This design was run with modified .lib files in place of the original ASAP7 PDK's. Gate delays, capacitances and power were changed (see the excerpt below), so these are not the results of the original ASAP7. The PDK's .lef, .gds and wire RC files are unchanged.

===== src/rtl/bin_to_bcd_if.sv =====
// Request/result bundle between an ALU-side producer and the binary-to-BCD converter.
// Master drives the operand and start; slave returns status and the held BCD result.
interface bin_to_bcd_if #(
    parameter int IN_WIDTH = 8
);
    logic                start;
    logic [IN_WIDTH-1:0] binary_in;
    logic                signed_mode;
    logic                busy;
    logic                done;
    logic [11:0]         twelve_bit_number;
    logic                negative;

    modport master (
        output start, binary_in, signed_mode,
        input  busy, done, twelve_bit_number, negative
    );

    modport slave (
        input  start, binary_in, signed_mode,
        output busy, done, twelve_bit_number, negative
    );
endinterface


===== src/rtl/bin_to_bcd.sv =====
// Sequential double-dabble converter: signed/unsigned binary to three BCD digits.
// Latency: IN_WIDTH shift cycles after the start edge, then a one-cycle done pulse.
// No backpressure: start is only sampled in IDLE and dropped otherwise; result holds until next done.
module bin_to_bcd #(
    parameter int IN_WIDTH = 8
) (
    input  logic   clock,
    input  logic   reset_n,
    bin_to_bcd_if.slave bus
);
    typedef enum logic [1:0] {
        IDLE  = 2'b00,
        SHIFT = 2'b01,
        DONE  = 2'b10
    } state_t;

    localparam logic [3:0]        CNT_LOAD = 4'(IN_WIDTH);
    localparam logic [IN_WIDTH:0] ONE      = {{IN_WIDTH{1'b0}}, 1'b1};

    state_t              state;
    state_t              state_nxt;

    logic [IN_WIDTH-1:0] mag_q;
    logic [11:0]         scratch_q;
    logic [3:0]          cnt_q;
    logic                sign_q;
    logic [11:0]         bcd_q;
    logic                neg_q;

    logic                sign_in;
    logic [IN_WIDTH:0]   mag_full;
    logic [11:0]         scratch_adj;
    logic [11:0]         scratch_nxt;
    logic [IN_WIDTH-1:0] mag_nxt;

    // One bit wider than the operand so the most negative input negates to its true magnitude.
    always_comb begin
        sign_in  = bus.signed_mode & bus.binary_in[IN_WIDTH-1];
        mag_full = sign_in ? (~{1'b1, bus.binary_in} + ONE) : {1'b0, bus.binary_in};
    end

    always_comb begin
        scratch_adj = scratch_q;
        for (int d = 0; d < 3; d++) begin
            if (scratch_q[d*4 +: 4] >= 4'd5) begin
                scratch_adj[d*4 +: 4] = scratch_q[d*4 +: 4] + 4'd3;
            end
        end
        // Rotate rather than shift: the bit leaving the hundreds digit is always 0 for IN_WIDTH <= 9.
        scratch_nxt = {scratch_adj[10:0], mag_q[IN_WIDTH-1]};
        mag_nxt     = {mag_q[IN_WIDTH-2:0], scratch_adj[11]};
    end

    always_ff @(posedge clock or negedge reset_n) begin
        if (!reset_n) begin
            state <= IDLE;
        end else begin
            state <= state_nxt;
        end
    end

    always_comb begin
        state_nxt = IDLE;
        case (state)
            IDLE:    state_nxt = bus.start ? SHIFT : IDLE;
            SHIFT:   state_nxt = (cnt_q <= 4'd1) ? DONE : SHIFT;
            DONE:    state_nxt = IDLE;
            default: state_nxt = IDLE;
        endcase
    end

    always_comb begin
        bus.busy = 1'b0;
        bus.done = 1'b0;
        case (state)
            SHIFT:   bus.busy = 1'b1;
            DONE:    bus.done = 1'b1;
            default: ;
        endcase
        bus.twelve_bit_number = bcd_q;
        bus.negative          = neg_q;
    end

    always_ff @(posedge clock or negedge reset_n) begin
        if (!reset_n) begin
            mag_q     <= '0;
            scratch_q <= '0;
            cnt_q     <= '0;
            sign_q    <= 1'b0;
            bcd_q     <= '0;
            neg_q     <= 1'b0;
        end else begin
            case (state)
                IDLE: begin
                    if (bus.start) begin
                        mag_q     <= mag_full[IN_WIDTH-1:0];
                        // Top magnitude bit is always 0 here, so this clears the scratch digits.
                        scratch_q <= {11'd0, mag_full[IN_WIDTH]};
                        cnt_q     <= CNT_LOAD;
                        sign_q    <= sign_in;
                    end
                end
                SHIFT: begin
                    mag_q     <= mag_nxt;
                    scratch_q <= scratch_nxt;
                    cnt_q     <= cnt_q - 4'd1;
                    if (cnt_q <= 4'd1) begin
                        bcd_q <= scratch_nxt;
                        neg_q <= sign_q;
                    end
                end
                default: ;
            endcase
        end
    end
endmodule


===== src/flat_wrapper.sv =====
// flat-port wrapper written by rule: the top's interface ports become plain ports
module bin_to_bcd_flat 
#(
    parameter int IN_WIDTH = 8
)
  (clock, reset_n, bus_start, bus_binary_in, bus_signed_mode, bus_busy, bus_done, bus_twelve_bit_number, bus_negative);
  bin_to_bcd_if #(.IN_WIDTH(IN_WIDTH)) bus_i ();
  input  logic clock;
  input  logic reset_n;
  input wire logic [$bits(bus_i.start)-1:0] bus_start;
  input wire logic [$bits(bus_i.binary_in)-1:0] bus_binary_in;
  input wire logic [$bits(bus_i.signed_mode)-1:0] bus_signed_mode;
  output wire logic [$bits(bus_i.busy)-1:0] bus_busy;
  output wire logic [$bits(bus_i.done)-1:0] bus_done;
  output wire logic [$bits(bus_i.twelve_bit_number)-1:0] bus_twelve_bit_number;
  output wire logic [$bits(bus_i.negative)-1:0] bus_negative;
  assign bus_i.start = bus_start;
  assign bus_i.binary_in = bus_binary_in;
  assign bus_i.signed_mode = bus_signed_mode;
  assign bus_busy = bus_i.busy;
  assign bus_done = bus_i.done;
  assign bus_twelve_bit_number = bus_i.twelve_bit_number;
  assign bus_negative = bus_i.negative;
  bin_to_bcd #(.IN_WIDTH(IN_WIDTH)) u_core (.clock(clock), .reset_n(reset_n), .bus(bus_i));
endmodule

===== config.mk =====
export PLATFORM = asap7
export DESIGN_NAME = bin_to_bcd_flat
export DESIGN_NICKNAME = d
export VERILOG_FILES = /design/src/rtl/bin_to_bcd_if.sv /design/src/rtl/bin_to_bcd.sv /design/src/flat_wrapper.sv
export SDC_FILE = /design/constraint.sdc
export NUM_CORES = 1
export LEC_CHECK = 0
export ABC_AREA = 1
export BC_NLDM_LIB_FILES = /design/modified/asap7sc7p5t_AO_RVT_FF_nldm_211120.lib /design/modified/asap7sc7p5t_INVBUF_RVT_FF_nldm_220122.lib /design/modified/asap7sc7p5t_OA_RVT_FF_nldm_211120.lib /design/modified/asap7sc7p5t_SIMPLE_RVT_FF_nldm_211120.lib /design/modified/asap7sc7p5t_SEQ_RVT_FF_nldm_220123.lib
export BUFFER_PORTS_ARGS = -buffer_cell BUFx2_ASAP7_75t_R
export CAP_MARGIN = 25
export CORE_ASPECT_RATIO = 2
export CORE_MARGIN = 1
export CORE_UTILIZATION = 40
export CORNER = BC
export DETAILED_ROUTE_END_ITERATION = 8
export SETUP_SLACK_MARGIN = 2.0
export SKIP_CTS_REPAIR_TIMING = 1
export SYNTH_ARGS = -nofsm -noshare
export SYNTH_HDL_FRONTEND = slang
export SYNTH_SLANG_ARGS = --single-unit

===== constraint.sdc =====
# times in ps, capacitances in fF
create_clock -name clock -period 600 [get_ports clock]
set_input_delay 60 -clock clock [delete_from_list [all_inputs] [get_ports clock]]
set_output_delay 60 -clock clock [all_outputs]
set_load 1 [all_outputs]

===== asap7_excerpts/config.mk =====
# Excerpt of asap7/config.mk
# A value set with ?= is a default, which the design's own settings replace.
export DONT_USE_CELLS          = *x1p*_ASAP7* *xp*_ASAP7*
export DONT_USE_CELLS          += SDF* ICG*
export MIN_ROUTING_LAYER       ?= M2
export MIN_CLK_ROUTING_LAYER   ?= M4
export MAX_ROUTING_LAYER       ?= M7

===== asap7_excerpts/tech.lef =====
# Excerpt of asap7/lef/asap7_tech_1x_201209.lef
LAYER M1
  TYPE ROUTING ;
  DIRECTION VERTICAL ;
  PITCH 0.036 ;
  WIDTH 0.018 ;
END M1
LAYER M2
  TYPE ROUTING ;
  DIRECTION HORIZONTAL ;
  WIDTH 0.018 ;
  PITCH 0.045 0.036 ;
END M2
LAYER M3
  TYPE ROUTING ;
  DIRECTION VERTICAL ;
  PITCH 0.036 ;
  WIDTH 0.018 ;
END M3
LAYER M4
  TYPE ROUTING ;
  DIRECTION HORIZONTAL ;
  PITCH 0.048 ;
  WIDTH 0.024 ;
END M4
LAYER M5
  TYPE ROUTING ;
  DIRECTION VERTICAL ;
  PITCH 0.048 ;
  WIDTH 0.024 ;
END M5
LAYER M6
  TYPE ROUTING ;
  DIRECTION HORIZONTAL ;
  PITCH 0.064 ;
  WIDTH 0.032 ;
END M6
LAYER M7
  TYPE ROUTING ;
  DIRECTION VERTICAL ;
  PITCH 0.064 ;
  WIDTH 0.032 ;
  TYPE ROUTING ;
  DIRECTION VERTICAL ;
END M7
# Excerpt of asap7/lef/asap7sc7p5t_28_R_1x_220121a.lef
SITE asap7sc7p5t
  CLASS CORE ;
  SIZE 0.054 BY 0.270 ;
END asap7sc7p5t

===== asap7_excerpts/setRC.tcl =====
# Excerpt of asap7/setRC.tcl
# kohm/um and fF/um, for estimates until the routed wires are extracted.
set_layer_rc -layer M2 -resistance 4.62311E-02 -capacitance 1.84542E-01
set_layer_rc -layer M3 -resistance 3.63251E-02 -capacitance 1.53955E-01
set_layer_rc -layer M4 -resistance 2.03083E-02 -capacitance 1.89434E-01
set_layer_rc -layer M5 -resistance 1.93005E-02 -capacitance 1.71593E-01
set_layer_rc -layer M6 -resistance 1.18619E-02 -capacitance 1.76146E-01
set_layer_rc -layer M7 -resistance 1.25311E-02 -capacitance 1.47030E-01
set_wire_rc -signal -resistance 3.23151E-02 -capacitance 1.73323E-01
set_wire_rc -clock -resistance 5.13971E-02 -capacitance 1.44549E-01

===== asap7_excerpts/modified/cells.lib =====
/* modified .lib: these are not the original PDK's values */
/* Excerpt of the modified library that the flow read. It holds, for a selection of cell families,
   the type with the most total area after synthesis (run 1). Some cells of the worst setup path
   after layout (run 1) are included. Some of that path's arcs have their delay table, with only the
   index points near the path's slews and loads. Further tables are examples, with their first few
   index points only. All files have the units and conditions of the first. Other cells, attributes
   and tables are omitted. */
/* /design/modified/asap7sc7p5t_AO_RVT_FF_nldm_211120.lib (modified) */
library (asap7sc7p5t_AO_RVT_FF_nldm_211120) {
  delay_model : table_lookup;
  capacitive_load_unit (1,ff);
  leakage_power_unit : "1pW";
  time_unit : "1ps";
  voltage_unit : "1V";
  nom_voltage : 0.77;
  lu_table_template (delay_template_7x7_x1) {
    variable_1 : input_net_transition;
    variable_2 : total_output_net_capacitance;
  }
  cell (AO21x1_ASAP7_75t_R) {
    area : 0.08748;
    leakage_power () {
      value : 84.4756;
    }
    pin (Y) {
      direction : output;
      function : "(A1 * A2) + (B)";
      max_capacitance : 46.08;
      timing () {
        related_pin : "A1";
        timing_sense : positive_unate;
        timing_type : combinational;
        cell_rise (delay_template_7x7_x1) {
          index_1 ("5, 10");
          index_2 ("0.72, 1.44");
          values ( \
            "19.8119, 23.4667", \
            "21.2225, 24.8834" \
          );
        }
      }
    }
    pin (A1) {
      direction : input;
      capacitance : 0.73781;
      rise_capacitance : 0.73781;
      fall_capacitance : 0.7278;
    }
    pin (A2) {
      direction : input;
      capacitance : 0.754666;
      rise_capacitance : 0.754666;
      fall_capacitance : 0.754461;
    }
    pin (B) {
      direction : input;
      capacitance : 0.755011;
      rise_capacitance : 0.745913;
      fall_capacitance : 0.755011;
    }
  }
}
/* /design/modified/asap7sc7p5t_INVBUF_RVT_FF_nldm_220122.lib (modified) */
library (asap7sc7p5t_INVBUF_RVT_FF_nldm_211120) {
  lu_table_template (delay_template_7x7_x1) {
    variable_1 : input_net_transition;
    variable_2 : total_output_net_capacitance;
  }
  cell (BUFx3_ASAP7_75t_R) {
    area : 0.08748;
    leakage_power () {
      value : 109.591;
    }
    pin (Y) {
      direction : output;
      function : "A";
      max_capacitance : 92.16;
      timing () {
        related_pin : "A";
        timing_sense : positive_unate;
        timing_type : combinational;
        cell_rise (delay_template_7x7_x1) {
          index_1 ("5, 10, 20");
          index_2 ("1.44, 2.88, 5.76");
          values ( \
            "11.9471, 13.6688, 16.6536", \
            "13.5216, 15.2209, 18.1943", \
            "16.3003, 18.0199, 21.0062" \
          );
        }
      }
    }
    pin (A) {
      direction : input;
      capacitance : 0.644967;
      rise_capacitance : 0.64483;
      fall_capacitance : 0.644967;
    }
  }
  cell (INVx1_ASAP7_75t_R) {
    area : 0.04374;
    leakage_power () {
      value : 28.7023;
    }
    pin (Y) {
      direction : output;
      function : "!A";
      max_capacitance : 46.08;
    }
    pin (A) {
      direction : input;
      capacitance : 0.793111;
      rise_capacitance : 0.793066;
      fall_capacitance : 0.793111;
    }
  }
  cell (INVx2_ASAP7_75t_R) {
    area : 0.05832;
    pin (Y) {
      direction : output;
      function : "!A";
      max_capacitance : 92.16;
      timing () {
        related_pin : "A";
        timing_sense : negative_unate;
        timing_type : combinational;
        cell_fall (delay_template_7x7_x1) {
          index_1 ("40, 80");
          index_2 ("2.88, 5.76");
          values ( \
            "14.0169, 20.3978", \
            "17.7036, 26.1843" \
          );
        }
      }
    }
    pin (A) {
      direction : input;
      capacitance : 1.53172;
      rise_capacitance : 1.53061;
      fall_capacitance : 1.53172;
    }
  }
  cell (INVx3_ASAP7_75t_R) {
    area : 0.0729;
    pin (Y) {
      direction : output;
      function : "!A";
      max_capacitance : 92.16;
      timing () {
        related_pin : "A";
        timing_sense : negative_unate;
        timing_type : combinational;
        cell_fall (delay_template_7x7_x1) {
          index_1 ("80, 160");
          index_2 ("2.88, 5.76");
          values ( \
            "14.4035, 21.0714", \
            "17.5772, 26.3958" \
          );
        }
      }
    }
    pin (A) {
      direction : input;
      capacitance : 2.27296;
      rise_capacitance : 2.27206;
      fall_capacitance : 2.27296;
    }
  }
}
/* /design/modified/asap7sc7p5t_OA_RVT_FF_nldm_211120.lib (modified) */
library (asap7sc7p5t_OA_RVT_FF_nldm_211120) {
  lu_table_template (delay_template_7x7_x1) {
    variable_1 : input_net_transition;
    variable_2 : total_output_net_capacitance;
  }
  power_lut_template (power_template_7x7_x1) {
    variable_1 : input_transition_time;
    variable_2 : total_output_net_capacitance;
  }
  cell (OA21x2_ASAP7_75t_R) {
    area : 0.10206;
    pin (Y) {
      direction : output;
      function : "(A1 * B) + (A2 * B)";
      max_capacitance : 92.16;
      timing () {
        related_pin : "A2";
        timing_sense : positive_unate;
        timing_type : combinational;
        cell_rise (delay_template_7x7_x1) {
          index_1 ("160, 320");
          index_2 ("1.44, 2.88, 5.76");
          values ( \
            "46.408, 50.3182, 56.5443", \
            "56.4354, 60.8193, 67.5172" \
          );
        }
      }
    }
    pin (A1) {
      direction : input;
      capacitance : 0.760579;
      rise_capacitance : 0.750448;
      fall_capacitance : 0.760579;
    }
    pin (A2) {
      direction : input;
      capacitance : 0.797643;
      rise_capacitance : 0.797643;
      fall_capacitance : 0.797558;
    }
    pin (B) {
      direction : input;
      capacitance : 0.782675;
      rise_capacitance : 0.782675;
      fall_capacitance : 0.77398;
    }
  }
  cell (OAI21x1_ASAP7_75t_R) {
    area : 0.11664;
    leakage_power () {
      value : 43.9558;
    }
    pin (Y) {
      direction : output;
      function : "(!A1 * !A2) + (!B)";
      max_capacitance : 46.08;
      internal_power () {
        related_pin : "B";
        when : "(!A1 * A2)";
        rise_power (power_template_7x7_x1) {
          index_1 ("5, 10");
          index_2 ("0.72, 1.44");
          values ( \
            "0.340732, 0.34732", \
            "0.332838, 0.336814" \
          );
        }
      }
    }
    pin (A1) {
      direction : input;
      capacitance : 1.52423;
      rise_capacitance : 1.52423;
      fall_capacitance : 1.50665;
    }
    pin (A2) {
      direction : input;
      capacitance : 1.32707;
      rise_capacitance : 1.32546;
      fall_capacitance : 1.32707;
    }
    pin (B) {
      direction : input;
      capacitance : 1.69603;
      rise_capacitance : 1.69527;
      fall_capacitance : 1.69603;
    }
  }
}
/* /design/modified/asap7sc7p5t_SIMPLE_RVT_FF_nldm_211120.lib (modified) */
library (asap7sc7p5t_SIMPLE_RVT_FF_nldm_250407) {
  lu_table_template (delay_template_7x7) {
    variable_1 : input_net_transition;
    variable_2 : total_output_net_capacitance;
  }
  power_lut_template (power_template_7x7) {
    variable_1 : input_transition_time;
    variable_2 : total_output_net_capacitance;
  }
  cell (AND2x4_ASAP7_75t_R) {
    area : 0.1458;
    cell_leakage_power : 184.611;
    leakage_power () {
      value : 184.611;
    }
    pin (Y) {
      direction : output;
      function : "(A * B)";
      max_capacitance : 184.32;
      timing () {
        related_pin : "A";
        timing_sense : positive_unate;
        timing_type : combinational;
        cell_rise (delay_template_7x7) {
          index_1 ("5, 10, 20");
          index_2 ("2.88, 5.76, 11.52");
          values ( \
            "21.2386, 24.9864, 31.4553", \
            "22.7007, 26.4492, 32.9211", \
            "25.2531, 29.0236, 35.5422" \
          );
        }
      }
    }
    pin (A) {
      direction : input;
      capacitance : 1.51191;
      rise_capacitance : 1.51191;
      fall_capacitance : 1.48161;
    }
    pin (B) {
      direction : input;
      capacitance : 1.45698;
      rise_capacitance : 1.4544;
      fall_capacitance : 1.45698;
    }
  }
  cell (NAND2x1_ASAP7_75t_R) {
    area : 0.08748;
    cell_leakage_power : 55.4973;
    leakage_power () {
      value : 55.4973;
    }
    pin (Y) {
      direction : output;
      function : "(!A) + (!B)";
      max_capacitance : 46.08;
      internal_power () {
        related_pin : "B";
        rise_power (power_template_7x7) {
          index_1 ("5, 10");
          index_2 ("0.72, 1.44");
          values ( \
            "0.279711, 0.305815", \
            "0.255113, 0.277761" \
          );
        }
      }
    }
    pin (A) {
      direction : input;
      capacitance : 1.34872;
      rise_capacitance : 1.34872;
      fall_capacitance : 1.30664;
    }
    pin (B) {
      direction : input;
      capacitance : 1.35069;
      rise_capacitance : 1.34868;
      fall_capacitance : 1.35069;
    }
  }
  cell (NAND2x2_ASAP7_75t_R) {
    area : 0.1458;
    pin (Y) {
      direction : output;
      function : "(!A) + (!B)";
      max_capacitance : 92.16;
      timing () {
        related_pin : "A";
        timing_sense : negative_unate;
        timing_type : combinational;
        cell_rise (delay_template_7x7) {
          index_1 ("20, 40");
          index_2 ("46.08, 92.16");
          values ( \
            "75.2758, 138.702", \
            "82.6217, 146.094" \
          );
        }
      }
      timing () {
        related_pin : "B";
        timing_sense : negative_unate;
        timing_type : combinational;
        cell_rise (delay_template_7x7) {
          index_1 ("20, 40, 80");
          index_2 ("23.04, 46.08, 92.16");
          values ( \
            "42.2393, 73.9977, 137.337", \
            "49.4664, 81.2861, 144.666", \
            "63.8041, 96.0073, 159.336" \
          );
        }
      }
    }
    pin (A) {
      direction : input;
      capacitance : 2.62386;
      rise_capacitance : 2.62386;
      fall_capacitance : 2.54524;
    }
    pin (B) {
      direction : input;
      capacitance : 2.7772;
      rise_capacitance : 2.77244;
      fall_capacitance : 2.7772;
    }
  }
  cell (NOR2x1_ASAP7_75t_R) {
    area : 0.08748;
    cell_leakage_power : 21.5603;
    leakage_power () {
      value : 21.5603;
    }
    pin (Y) {
      direction : output;
      function : "(!A * !B)";
      max_capacitance : 46.08;
      timing () {
        related_pin : "A";
        timing_sense : negative_unate;
        timing_type : combinational;
        cell_rise (delay_template_7x7) {
          index_1 ("5, 10");
          index_2 ("0.72, 1.44");
          values ( \
            "10.8458, 13.8654", \
            "12.7939, 15.91" \
          );
        }
      }
    }
    pin (A) {
      direction : input;
      capacitance : 1.40538;
      rise_capacitance : 1.35805;
      fall_capacitance : 1.40538;
    }
    pin (B) {
      direction : input;
      capacitance : 1.42441;
      rise_capacitance : 1.42441;
      fall_capacitance : 1.42188;
    }
  }
  cell (OR2x2_ASAP7_75t_R) {
    area : 0.08748;
    cell_leakage_power : 57.6715;
    leakage_power () {
      value : 57.6715;
    }
    pin (Y) {
      direction : output;
      function : "(A) + (B)";
      max_capacitance : 92.16;
      timing () {
        related_pin : "A";
        timing_sense : positive_unate;
        timing_type : combinational;
        cell_rise (delay_template_7x7) {
          index_1 ("5, 10, 20");
          index_2 ("1.44, 2.88");
          values ( \
            "19.4258, 22.629", \
            "21.5484, 24.7433", \
            "25.5488, 28.7436" \
          );
        }
      }
    }
    pin (A) {
      direction : input;
      capacitance : 0.637272;
      rise_capacitance : 0.623277;
      fall_capacitance : 0.637272;
    }
    pin (B) {
      direction : input;
      capacitance : 0.634967;
      rise_capacitance : 0.634967;
      fall_capacitance : 0.634333;
    }
  }
  cell (TIEHIx1_ASAP7_75t_R) {
    area : 0.04374;
    cell_leakage_power : 0.657283;
    leakage_power () {
      value : 0.657283;
    }
    pin (H) {
      direction : output;
      function : "1";
    }
  }
  cell (XOR2x2_ASAP7_75t_R) {
    area : 0.16038;
    cell_leakage_power : 102.518;
    leakage_power () {
      value : 102.518;
    }
    pin (Y) {
      direction : output;
      function : "(A * !B) + (!A * B)";
      max_capacitance : 92.16;
      timing () {
        related_pin : "A";
        timing_sense : non_unate;
        timing_type : combinational;
        cell_rise (delay_template_7x7) {
          index_1 ("5, 10");
          index_2 ("1.44, 2.88");
          values ( \
            "32.6246, 36.2758", \
            "34.6969, 38.354" \
          );
        }
      }
    }
    pin (A) {
      direction : input;
      capacitance : 1.09541;
      rise_capacitance : 1.01059;
      fall_capacitance : 1.09541;
    }
    pin (B) {
      direction : input;
      capacitance : 1.18991;
      rise_capacitance : 1.18991;
      fall_capacitance : 1.18272;
    }
  }
}
/* /design/modified/asap7sc7p5t_SEQ_RVT_FF_nldm_220123.lib (modified) */
library (asap7sc7p5t_SEQ_RVT_FF_nldm_220123) {
  lu_table_template (delay_template_7x7) {
    variable_1 : input_net_transition;
    variable_2 : total_output_net_capacitance;
  }
  power_lut_template (passive_power_template_7x1) {
    variable_1 : input_transition_time;
  }
  cell (DFFASRHQNx1_ASAP7_75t_R) {
    area : 0.37908;
    leakage_power () {
      value : 127.75;
    }
    pin (QN) {
      direction : output;
      function : "IQN";
      max_capacitance : 46.08;
      timing () {
        related_pin : "CLK";
        timing_sense : non_unate;
        timing_type : rising_edge;
        cell_rise (delay_template_7x7) {
          index_1 ("10, 20, 40, 80");
          index_2 ("2.88, 5.76, 11.52");
          values ( \
            "78.4468, 94.3154, 121.375", \
            "82.8874, 98.761, 125.811", \
            "89.3298, 105.202, 132.241", \
            "97.7701, 113.633, 140.686" \
          );
        }
      }
    }
    pin (CLK) {
      direction : input;
      capacitance : 0.669192;
      rise_capacitance : 0.669192;
      fall_capacitance : 0.668934;
      internal_power () {
        when : "(!D * !RESETN * !SETN * !QN)";
        rise_power (passive_power_template_7x1) {
          index_1 ("5, 10");
          values ( \
            "0.357915, 0.352736" \
          );
        }
      }
    }
    pin (D) {
      direction : input;
      capacitance : 0.829161;
      rise_capacitance : 0.829161;
      fall_capacitance : 0.82528;
    }
    pin (RESETN) {
      direction : input;
      capacitance : 1.06787;
      rise_capacitance : 1.06787;
      fall_capacitance : 1.0644;
    }
    pin (SETN) {
      direction : input;
      capacitance : 1.54873;
      rise_capacitance : 1.54561;
      fall_capacitance : 1.54873;
    }
    ff (IQN,IQNN) {
      clear : "!SETN";
      clocked_on : "CLK";
      next_state : "!D";
      preset : "!RESETN";
    }
  }
}

# results with the modified .lib
Word level (Yosys, flattened, before mapping):

Cells that the tools add are included.

* register bits: 40
* input bits: 12
* output and inout port bits: 15
* logic and storage cells: 41

* add/sub/neg operators: 5
* order comparisons: 4
* equal/unequal tests: 3
* multiplexer cells: 15
* bitwise operators: 2
* reduce and logical (&&, ||, !) cells: 5

Operators with widths (count)
* $pmux W12 S2: 1
* $mux W4: 4
* $pmux W8 S2: 1
* $add A4 B2 Y4 const B: 3
* $ge A4 B3 Y1 const B: 3
* $mux W12: 1
* $add A9 B1 Y9 const B: 1
* $mux W9: 1
* $not A9 Y9: 1
* $mux W8: 1
* $pmux W4 S2: 1
* $reduce_and A2 Y1: 3
* $le A4 B1 Y1 const B: 1
* $pmux W2 S2: 1
* $sub A4 B1 Y4 const B: 1
* $mux W1: 3
* $eq A2 B1 Y1 const B: 1
* $eq A2 B2 Y1 const B: 1
* $logic_not A2 Y1: 1
* $mux W2: 1
* $ne A2 B2 Y1 const B: 1
* $reduce_bool A2 Y1: 1
* $and A1 B1 Y1: 1

Longest topological paths before layout:

Gate-level depths: netlist (run 1).

* word-level depth: 5
* depth in mapped cells: 8
* mapped depth without buffers: 8

Worst setup path before layout (run 1):

Ideal clock, no wire load.

* kind: flip-flop to flip-flop
* from: reg u_core.state[0]
* to: reg u_core.scratch_q[11]
* library setup time: 29.4 ps
* arrival: 212.1 ps
* data required time: 570.6 ps
* path slack: 358.4 ps
* stages on the path, launching flop included: 7
* buffers on the path: 1
* cells stage by stage: DFFASRHQNx1 > INVx2 > NAND2x2 > AND2x4 > INVx4 > BUFx12f > OAI22x1

* cells in the longest elaborated chain, start to end: 3
* elaborated cells between the ends (all ways): 6
* classes of those cells: 2 x eq/ne; 1 x mux; 3 x reduce/logical

RTL lines
* start: declaration: line bin_to_bcd.sv:20 `state_t state;`
* start signal: assignment: line bin_to_bcd.sv:58 `state <= state_nxt;`
* $eq A2 B1 Y1 or $logic_not A2 Y1 (tied branches): line bin_to_bcd.sv:93 `case (state)`
* $reduce_bool A2 Y1 (no source line) or $ne A2 B2 Y1 (tied branches)
* $reduce_and A2 Y1 (no source line)
* end signal: assignment: line bin_to_bcd.sv:98 `scratch_q <= {11'd0, mag_full[IN_WIDTH]};`
* end signal: assignment: line bin_to_bcd.sv:105 `scratch_q <= scratch_nxt;`
* end: declaration: line bin_to_bcd.sv:24 `logic [11:0] scratch_q;`

Parallel ways exist; a longest one is shown, timed or not.
A chain may end at the register's enable or synchronous reset.

Final worst setup path (run 1):

* from: reg u_core.state[0]
* to: reg u_core.neg_q, in the netlist u_core.bus.negative

* cells in the longest elaborated chain, start to end: 2

RTL lines
* $eq A2 B1 Y1: line bin_to_bcd.sv:93
* $reduce_and A2 Y1 (no source line)
* end signal: assignment: line bin_to_bcd.sv:109 `neg_q <= sign_q;`
* end: declaration: line bin_to_bcd.sv:28 `logic neg_q;`

No other way between the ends.

The excerpt's cells in the synthesized netlist (run 1):

Cells by type
* DFFASRHQNx1: count 40, area 15.163 µm²
* NAND2x1: count 50, area 4.374 µm²
* OAI21x1: count 26, area 3.033 µm²
* INVx1: count 41, area 1.793 µm²
* NAND2x2: count 11, area 1.604 µm²
* XOR2x2: count 8, area 1.283 µm²
* BUFx3: count 9, area 0.787 µm²
* AO21x1: count 5, area 0.437 µm²
* NOR2x1: count 5, area 0.437 µm²
* INVx2: count 6, area 0.350 µm²
* OR2x2: count 3, area 0.262 µm²
* INVx3: count 3, area 0.219 µm²
* AND2x4: count 1, area 0.146 µm²
* OA21x2: count 1, area 0.102 µm²
* TIEHIx1: count 1, area 0.044 µm²
* other types (9): count 36, area 5.395 µm²
* all cells: count 246, area 35.429 µm²

Worst setup path after layout (run 1), arc by arc:

With extracted wires. A load is pins plus wire; the timer also models wire resistance, so a delay can differ from the table's value at that load.

* kind: flip-flop to flip-flop
* clock arrival at the launching flip-flop: 44.4 ps

Arc by arc
* DFFASRHQNx1: arc CLK to QN, edges rise to rise, input wire delay 0.0 ps, input slew 21.0 ps, load capacitance 4.30 fF, cell delay 90.8 ps
* INVx2: arc A to Y, edges rise to fall, input wire delay 0.3 ps, input slew 60.2 ps, load capacitance 4.38 fF, cell delay 19.6 ps
* NAND2x2: arc B to Y, edges fall to rise, input wire delay 0.3 ps, input slew 27.0 ps, load capacitance 37.53 fF, cell delay 61.9 ps
* INVx3: arc A to Y, edges rise to fall, input wire delay 5.7 ps, input slew 135.8 ps, load capacitance 5.21 fF, cell delay 23.1 ps
* NAND2x2: arc A to Y, edges fall to rise, input wire delay 0.2 ps, input slew 35.0 ps, load capacitance 48.98 fF, cell delay 77.1 ps
* OA21x2: arc A2 to Y, edges rise to rise, input wire delay 12.3 ps, input slew 177.1 ps, load capacitance 0.86 fF, cell delay 45.9 ps

* arrival: 381.7 ps
* data required time: 624.3 ps
* path slack: 242.6 ps

# results with the modified .lib
==> impl_metrics.toml, run 1 <==
[logic_synthesis]
synth-adder-area-share_pct = 0
yosysSeqAreaShare_pct = 42.8
synth_comb_area_leader = "simple AND/OR/NAND/NOR gates"
synthDistinctLibCells = 24
yosysWarnings = 1
avgSynthCellArea_um2 = 0.144
syn_area_um2 = 35.4
synthSimpleGateAreaFrac_pct = 23.4
synth_seq_cells = 40
synth_compound_area_share_pct = 17.7
syn_inst = 246
synth_xor_area_share_pct = 4.98

[worst_setup_path]
worst-setup-path-type = "reg2reg"
r2r_slack_ps = 243
cpLargestDelayFamily = "simple AND/OR/NAND/NOR gates"
critPathMaxFanout = 27
cp.arrival_ps = 382
worst_setup_path_start_kind = "flip-flop"
path_buf_inv = 2
cp_cell_sequence = "INVx2, NAND2x2, INVx3, NAND2x2, OA21x2"
cpMostUsedCell = "NAND2x2"
endpoint_kind = "flip-flop"
cp_data_required_time_ps = 624
slowest_delay_ps = 91
critical_path.slowest_cell = "DFFASRHQNx1"

[route]
drc = 0
wl_um = 517
vias_per_cell = 4.97
first_pass_iters = 2
drtIter0Drc = 31
avgRoutedWirePerCell_um = 1.29
antenna_left = 0
vias = 1998

[global_routing]
grt_use_total_pct = 5.38
grt_overflow = 0
grt_max_degree = 41
grt_pass1_vias = 1993
grt_pass1_wl_um = 894

[sta]
rsz0062_at_grt = "false"
period_share_pct = 59.6
worst_slew_pin_slew_ps = 181
slew_viol_final = 0
setup_tns_ps = 0
setup_viol = 0
final-hold-violation-count = 0
relSlewSlack_pct = 43.4
skew_ps = 2.77
period_needed_ps = 357
max_freq_ghz = 2.80

[run]
maxCapViolCount = 0

[placement]
portBuffers = 26
hpwl_um = 406
postPlaceCellArea_um2 = 40.4
gp_congestion = 0.511
dp.cells = 395

[power]
irDropWorstVdd_mv = 3.60
power.density_mw_per_mm2 = 15000
cellLeakagePower_nw = 13.0

[floorplan]
start_util_pct = 41.5
die_w_um = 8.65
std_cell_rows = 48
core-area_um2 = 85.4
die_h_um = 15.3
io_pins = 27
dieArea_um2 = 132

[run_status]
status = "complete, no violations"

[finish]
final_net_count = 318
fin_cells = 402
drive_gt1_share_pct = 22.9
diodes = 0
design_area_um2 = 41.1
area_growth_pct = 15.9

[worst_hold_path]
holdCritPathClass = "in2async"

[clocking]
clk_path_buf_depth = 2
htreeDepth = 2
cts_root_buf = "BUFx4"
cts-buffers-inserted = 5
clk_latency_ps = 44
cts_tree = "done"
clkSlewWorstSetupHoldPaths_ps = 21
cts.sinks = 40
==> metal layers <==
metal | wire (um) | track usage, % | vias to the layer above | part of all wire [%]
M1 | - | - | 830 | -
M2 | 175 | 9.09 | 1102 | 34
M3 | 294 | 12.6 | 52 | 57
M4 | 29 | 1.90 | 14 | 5.6
M5 | 18 | 2.44 | 0 | 3.5
M6 | 0 | 0 | 0 | 0
M7 | 0 | 0 | - | 0
==> path summary, 6_finish.rpt <==
path | startpoint | endpoint | cells past startpoint
worst max-delay path | u_core.state[0] | u_core.bus.negative | 5
worst min-delay path | reset_n | u_core.bus.twelve_bit_number[3] | 1
worst min register to register | u_core.cnt_q[0] | u_core.cnt_q[0] | 1
max in group asynchronous | reset_n | u_core.scratch_q[9] | 1
worst max register to register | u_core.state[0] | u_core.bus.negative | 5
min in group clock | bus_binary_in[7] | u_core.mag_q[7] | 3
==> flip-flops by register name, summed over array words and instances (netlist names) <==
register                      count
u_core.bus.negative               1
u_core.scratch_q                 12
u_core.bus.twelve_bit_number     12
u_core.sign_q                     1
u_core.cnt_q                      4
u_core.mag_q                      8
u_core.state                      2
==> layout make-up <==
| cell class | instances | area (um2) |
|---|---|---|
| Tap cell | 96 | 2.80 |
| Fill cell | 470 | 44.3 |
| Inverter | 51 | 2.45 |
| Clock inverter | 1 | 0.0729 |
| Multi-Input combinational cell | 142 | 16.3 |
| Sequential cell | 40 | 15.2 |
| Clock buffer | 6 | 0.627 |
| Tie cell | 40 | 1.75 |
| Timing Repair Buffer | 26 | 1.90 |
==> where the power goes <==
part | switching [mW] | leakage (nW) | internal [mW]
Combinational | 0.232 | 9.60 | 0.113
Sequential | 0.0456 | 3.00 | 0.169
Clock | 0.0390 | 0.445 | 0.0171
Total | 0.317 | 13.0 | 0.300
==> layout by cell type, fill, tap and decap left out, types with 6 or more instances in the layout <==
cell / count
OAI21x1: 26
NAND2x1: 50
BUFx2: 26
NAND3x1: 8
XOR2x2: 8
OAI22x1: 16
TIEHIx1: 40
NAND2x2: 11
DFFASRHQNx1: 40
INVx1: 41
INVx2: 6
==> metrics by stage <==
step           hold slack (ps)  power [mW]  worst slack [ps]  utilization [%]
3_5_place_dp              75.2       0.568               250             47.3
4_1_cts                   25.4       0.624               244             48.1
2_1_floorplan             32.3       0.540               358                -
5_1_grt                   22.2       0.643               232             48.1
3_3_place_gp              74.8       0.566               252             47.3
6_report                  21.1       0.616               243             48.1
==> cell families (layout without fill, tap and decap cells) <==
family                    Yosys count  in the layout
buffers and inverters              63             84
DFF                                40             40
xor gates and xnor gates           11             11
AOI/OAI and AO/OA                  51             51
other                               1             40
and+or+nand+nor                    80             80
==> Yosys cell counts (all sizes together) <==
master | count | area [um2]
NAND2 | 61 | 5.98
INV | 51 | 2.45
DFFASRHQN | 40 | 15.2
OAI21 | 26 | 3.03
OAI22 | 16 | 2.33
BUF | 12 | 1.46
NAND3 | 8 | 1.28
XOR2 | 8 | 1.28
AO21 | 5 | 0.437
NOR2 | 5 | 0.437
OR2 | 3 | 0.262
XNOR2 | 3 | 0.481
AOI21 | 2 | 0.233
OR3 | 2 | 0.175
AND2 | 1 | 0.146
AO22 | 1 | 0.131
OA21 | 1 | 0.102
TIEHI | 1 | 0.0437
Note: power is estimated with default switching activity, not from simulation.
==> run 2, diff against run 1 <==
==> constraint.sdc (replaced) <==
# times in ps, capacitances in fF
create_clock -name clock -period 340 [get_ports clock]
set_input_delay 34 -clock clock [delete_from_list [all_inputs] [get_ports clock]]
set_output_delay 34 -clock clock [all_outputs]
set_load 1 [all_outputs]
# results with the modified .lib
==> run 2 against run 1 <==
Maximum frequency rose by 31%. Sequential cell count did not move. Highest routed layer unchanged. Via count rose by 4.0%. Largest power group unchanged. Critical path type unchanged.
==> impl_metrics.toml, run 2 (same netlist as run 1, synthesis figures left out) <==
[worst_setup_path]
endpoint_kind = "flip-flop"
crit_start = "u_core.state[0]"
crit_cells = 7
path_buf_inv = 3
r2r-end = "u_core.mag_q[6]"
reg2reg_depth = 7
endpoint = "u_core.mag_q[6]"
worst_setup_path_start_kind = "flip-flop"
critical_path.slowest_cell = "DFFASRHQNx1"
worst-setup-path-type = "reg2reg"
critPathMaxFanout = 17
r2r_slack_ps = 67
cp.arrival_ps = 297
cpLargestDelayFamily = "flip-flops"
cp_data_required_time_ps = 365
timing.rr.start = "u_core.state[0]"
slowest_delay_ps = 91
cp_cell_sequence = "INVx2, NAND2x2, AND2x4, INVx4, OAI22x1, INVx1, NAND2x1"

[power]
power_mw = 1.11
cellLeakagePower_nw = 13.7
power_frac_seq_pct = 34.2
power.net_switching_mw = 0.564
pwr-share-comb_pct = 55.4
power.density_mw_per_mm2 = 26500
internal_power_mw = 0.546
irDropWorstVdd_mv = 4.06
clkPwrFrac_pct = 10.4
switching_share_pct = 50.8

[sta]
skew_ps = 2.52
setup_tns_ps = 0
worst_slew_pin_slew_ps = 177
period_needed_ps = 273
period_share_pct = 80.2
final-hold-violation-count = 0
slew_viol_final = 0
rsz0062_at_grt = "false"
max_freq_ghz = 3.67
layout_setup_ws_ps = 67.4
relSlewSlack_pct = 44.8
setup_viol = 0

[clocking]
cts_root_buf = "BUFx4"
clk_path_buf_depth = 2
cts.sinks = 40
clk_latency_ps = 44
htreeDepth = 2
clkSlewWorstSetupHoldPaths_ps = 21
cts_tree = "done"
cts-buffers-inserted = 5

[global_routing]
grt_max_degree = 41
grt_pass1_wl_um = 948
grt_overflow = 0
grt_pass1_vias = 2091
grt_use_total_pct = 5.69

[floorplan]
io_pins = 27
die_w_um = 8.65
dieArea_um2 = 132
die_h_um = 15.3
start_util_pct = 41.5
std_cell_rows = 48
core-area_um2 = 85.4

[worst_hold_path]
hold_start = "bus_binary_in[5]"
holdCritPathClass = "in2reg"

[run]
maxCapViolCount = 0

[finish]
drive_gt1_share_pct = 24.4
diodes = 0
mostFrequentLayoutCells = "NAND2x1, INVx1, DFFASRHQNx1, TIEHIx1, BUFx2"
final_net_count = 323
final_common_cell = "NAND2x1"
fin_util_pct = 49.0
fin_cells = 408
area_growth_pct = 18.0

[route]
vias = 2077
drc = 0
vias_per_cell = 5.09
drt-m2-wl_um = 188
first_pass_iters = 2
avgRoutedWirePerCell_um = 1.33
wl_m3_um = 308
antenna_left = 0
drtIter0Drc = 17
wl_m4_um = 25
wl_um = 543

[placement]
pre_cts_slack_ps = 74.7
portBuffers = 26
dp.cells = 398
hpwl_um = 421
gp_congestion = 0.521

[run_status]
status = "complete, no violations"
-- run 2: how the worst min path moves through the flow --
stage,end,cells after the start,slack (ps)
after CTS,u_core.mag_q[7],3,-0.6
after detailed placement,u_core.mag_q[7],3,53
after global routing,u_core.mag_q[5],4,3
after global placement,u_core.mag_q[7],3,53
after floorplan,u_core.bus.negative,0,6
final,u_core.mag_q[5],4,4
-- run 2: final cells by class --
class	count	area, um2
fillers	459	43.6
multi-input cells	142	16.3
repair buffers	31	2.36
clock buffers	8	0.977
tie cells	40	1.75
flip-flops and latches	40	15.2
inverters	51	2.45
well taps	96	2.80
-- run 2: worst min-delay path, cell delays in order --
cell and delay, ps:
BUFx2 14, NAND2x1 8, NAND3x1 9, NAND2x1 6
-- run 2: power by group through the flow --
stage | combinational, mW | clock [mW] | sequential, mW
2_1_floorplan | 0.592 | 0 | 0.360
3_3_place_gp | 0.616 | 0 | 0.386
3_5_place_dp | 0.620 | 0 | 0.387
4_1_cts | 0.622 | 0.118 | 0.381
5_1_grt | 0.649 | 0.122 | 0.385
6_report | 0.615 | 0.115 | 0.380
-- run 2: layer usage --
layer / up-vias / global-route usage (%) / share of wire [%]
M1: 841 / - / -
M4: 16 / 1.81 / 4.6
M3: 45 / 13.1 / 57
M2: 1175 / 9.95 / 35
M7: - / 0 / 0
M5: 0 / 2.67 / 3.9
M6: 0 / 0 / 0
-- run 2: through the flow --
step	instance area, um2	hold slack, ps
2_1_floorplan	37.1	6.28
3_3_place_gp	40.7	52.6
3_5_place_dp	40.7	53.0
4_1_cts	41.7	-0.578
5_1_grt	41.8	2.81
6_report	41.8	3.80
==> run 3, diff against run 2 <==
==> constraint.sdc (replaced) <==
# times in ps, capacitances in fF
create_clock -name clock -period 230 [get_ports clock]
set_input_delay 23 -clock clock [delete_from_list [all_inputs] [get_ports clock]]
set_output_delay 23 -clock clock [all_outputs]
set_load 1 [all_outputs]
# results with the modified .lib
==> run 3 against run 2 <==
The run now ends with hold timing unresolved. Utilization increased by 3.7 points. Worst setup slack got worse by 66 ps. Maximum frequency increased by 19%. Die area unchanged. Register-to-register slack got worse by 66 ps. Non-clock buffer count increased by 33. Clock skew increased by 0.070 ps. Combinational power increased by 72%. Routed wire length increased by 7.2%.
==> impl_metrics.toml, run 3 (same netlist as run 1, synthesis figures left out) <==
[run_status]
status = "finished with violations"
violations = "hold timing"

[clocking]
clkSlewWorstSetupHoldPaths_ps = 21
cts.sinks = 40
cts_root_buf = "BUFx4"
htreeDepth = 2
cts-buffers-inserted = 5
cts_tree = "done"
clk_latency_ps = 44
clk_path_buf_depth = 2

[finish]
fill_cells = 509
final_net_count = 356
fin_cells = 440
final_common_cell = "NAND2x1"
mostFrequentLayoutCells = "NAND2x1, INVx1, DFFASRHQNx1, TIEHIx1, BUFx2"
diodes = 0
area_growth_pct = 26.8
fin_util_pct = 52.6
drive_gt1_share_pct = 32.0

[floorplan]
die_h_um = 15.3
std_cell_rows = 48
dieArea_um2 = 132
start_util_pct = 41.5
io_pins = 27
die_w_um = 8.65
core-area_um2 = 85.4

[worst_setup_path]
cp.arrival_ps = 253
critPathMaxFanout = 4
slowest_delay_ps = 79
endpoint_kind = "flip-flop"
timing.rr.start = "u_core.state[0]"
r2r_slack_ps = 0.9
r2r-end = "u_core.cnt_q[3]"
crit_start = "u_core.state[0]"
cp_cell_sequence = "INVx2, NAND2x2, AND2x4, BUFx6f, OR3x1, NAND3x1"
critical_path.slowest_cell = "DFFASRHQNx1"
reg2reg_depth = 6
worst-setup-path-type = "reg2reg"
worst_setup_path_start_kind = "flip-flop"
cp_data_required_time_ps = 254

[route]
vias_per_cell = 5.04
wl_m3_um = 338
drtIter0Drc = 43
antenna_left = 0
drt-m2-wl_um = 198
first_pass_iters = 2
wl_um = 582
avgRoutedWirePerCell_um = 1.32
vias = 2218
drc = 0
wl_m4_um = 30

[power]
power.density_mw_per_mm2 = 38600
irDropWorstVdd_mv = 6.52
cellLeakagePower_nw = 16.9

[sta]
period_share_pct = 99.6
worst_slew_pin_slew_ps = 180
setup_viol = 0
rsz0062_at_grt = "true"
period_needed_ps = 229
max_freq_ghz = 4.37
whs_ps = -1.14
slew_viol_final = 0
relSlewSlack_pct = 43.8
skew_ps = 2.59
final-hold-violation-count = 3

[global_routing]
grt_use_total_pct = 5.76
grt_overflow = 0
grt_max_degree = 41
grt_pass1_vias = 2133
grt_pass1_wl_um = 969

[placement]
hpwl_um = 447
dp.cells = 419
portBuffers = 26
gp_congestion = 0.521

[worst_hold_path]
holdCritPathClass = "in2async"

[run]
maxCapViolCount = 0
run 3: changes by cell type in the layout (fill, tap and decap cells not counted), sizes merged:
cell | before | now
BUF | 39 | 70
INV | 51 | 52
run 3: worst max-delay path by stage:
stage,to,slack [ps],cells after the start
floorplan,u_core.scratch_q[11],-9,6
global placement,u_core.cnt_q[3],1,6
detailed placement,u_core.cnt_q[3],-2,6
CTS,u_core.cnt_q[3],-6,6
global route,u_core.scratch_q[5],-5,6
finish,u_core.cnt_q[3],0.9,6
run 3: layer usage:
layer  part of all wire (%)  vias to the layer above  global-route usage, %
M7                        0                        -                      0
M6                        0                        0                      0
M5                      2.6                        0                   2.25
M4                      5.2                       11                   1.87
M3                       58                       58                   13.6
M2                       34                     1243                   10.0
M1                        -                      906                      -
run 3: critical path, delay by kind of cell (launching register included):
| family | cells | cell delay (ps) |
|---|---|---|
| DFF | 1 | 79 |
| and+or+nand+nor | 4 | 90 |
| buffers and inverters | 2 | 38 |
run 3: through the flow:
stage               hold slack, ps  cell area, um2  worst slack (ps)  TNS (ps)  total power [mW]
floorplan                    -4.72            37.1             -9.43      -134              1.41
global placement              40.4            42.6              1.31         0              1.55
detailed placement            40.3            42.6             -1.62     -1.62              1.55
CTS                          -13.1            43.3             -6.36     -6.48              1.70
global route                  3.61            44.9             -5.11     -60.6              1.81
finish                       -1.14            44.9             0.905         0              1.73
run 3: report_power, final:
part / internal, mW / total (mW) / leakage, nW / switching (mW)
Sequential: 0.441 / 0.525 / 3.00 / 0.0836
Clock: 0.0446 / 0.145 / 0.445 / 0.101
Combinational: 0.375 / 1.06 / 13.4 / 0.688
Total: 0.861 / 1.73 / 16.9 / 0.872
run 3: area by class of cell:
type,instances,area (um2),share of cell area [%]
multi-input cells,142,16.4,36.6
flip-flops and latches,40,15.2,33.7
repair buffers,64,5.61,12.5
well taps,96,2.80,6.23
inverters,51,2.48,5.52
tie cells,40,1.75,3.89
clock buffers,6,0.627,1.40
clock inverters,1,0.0729,0.162
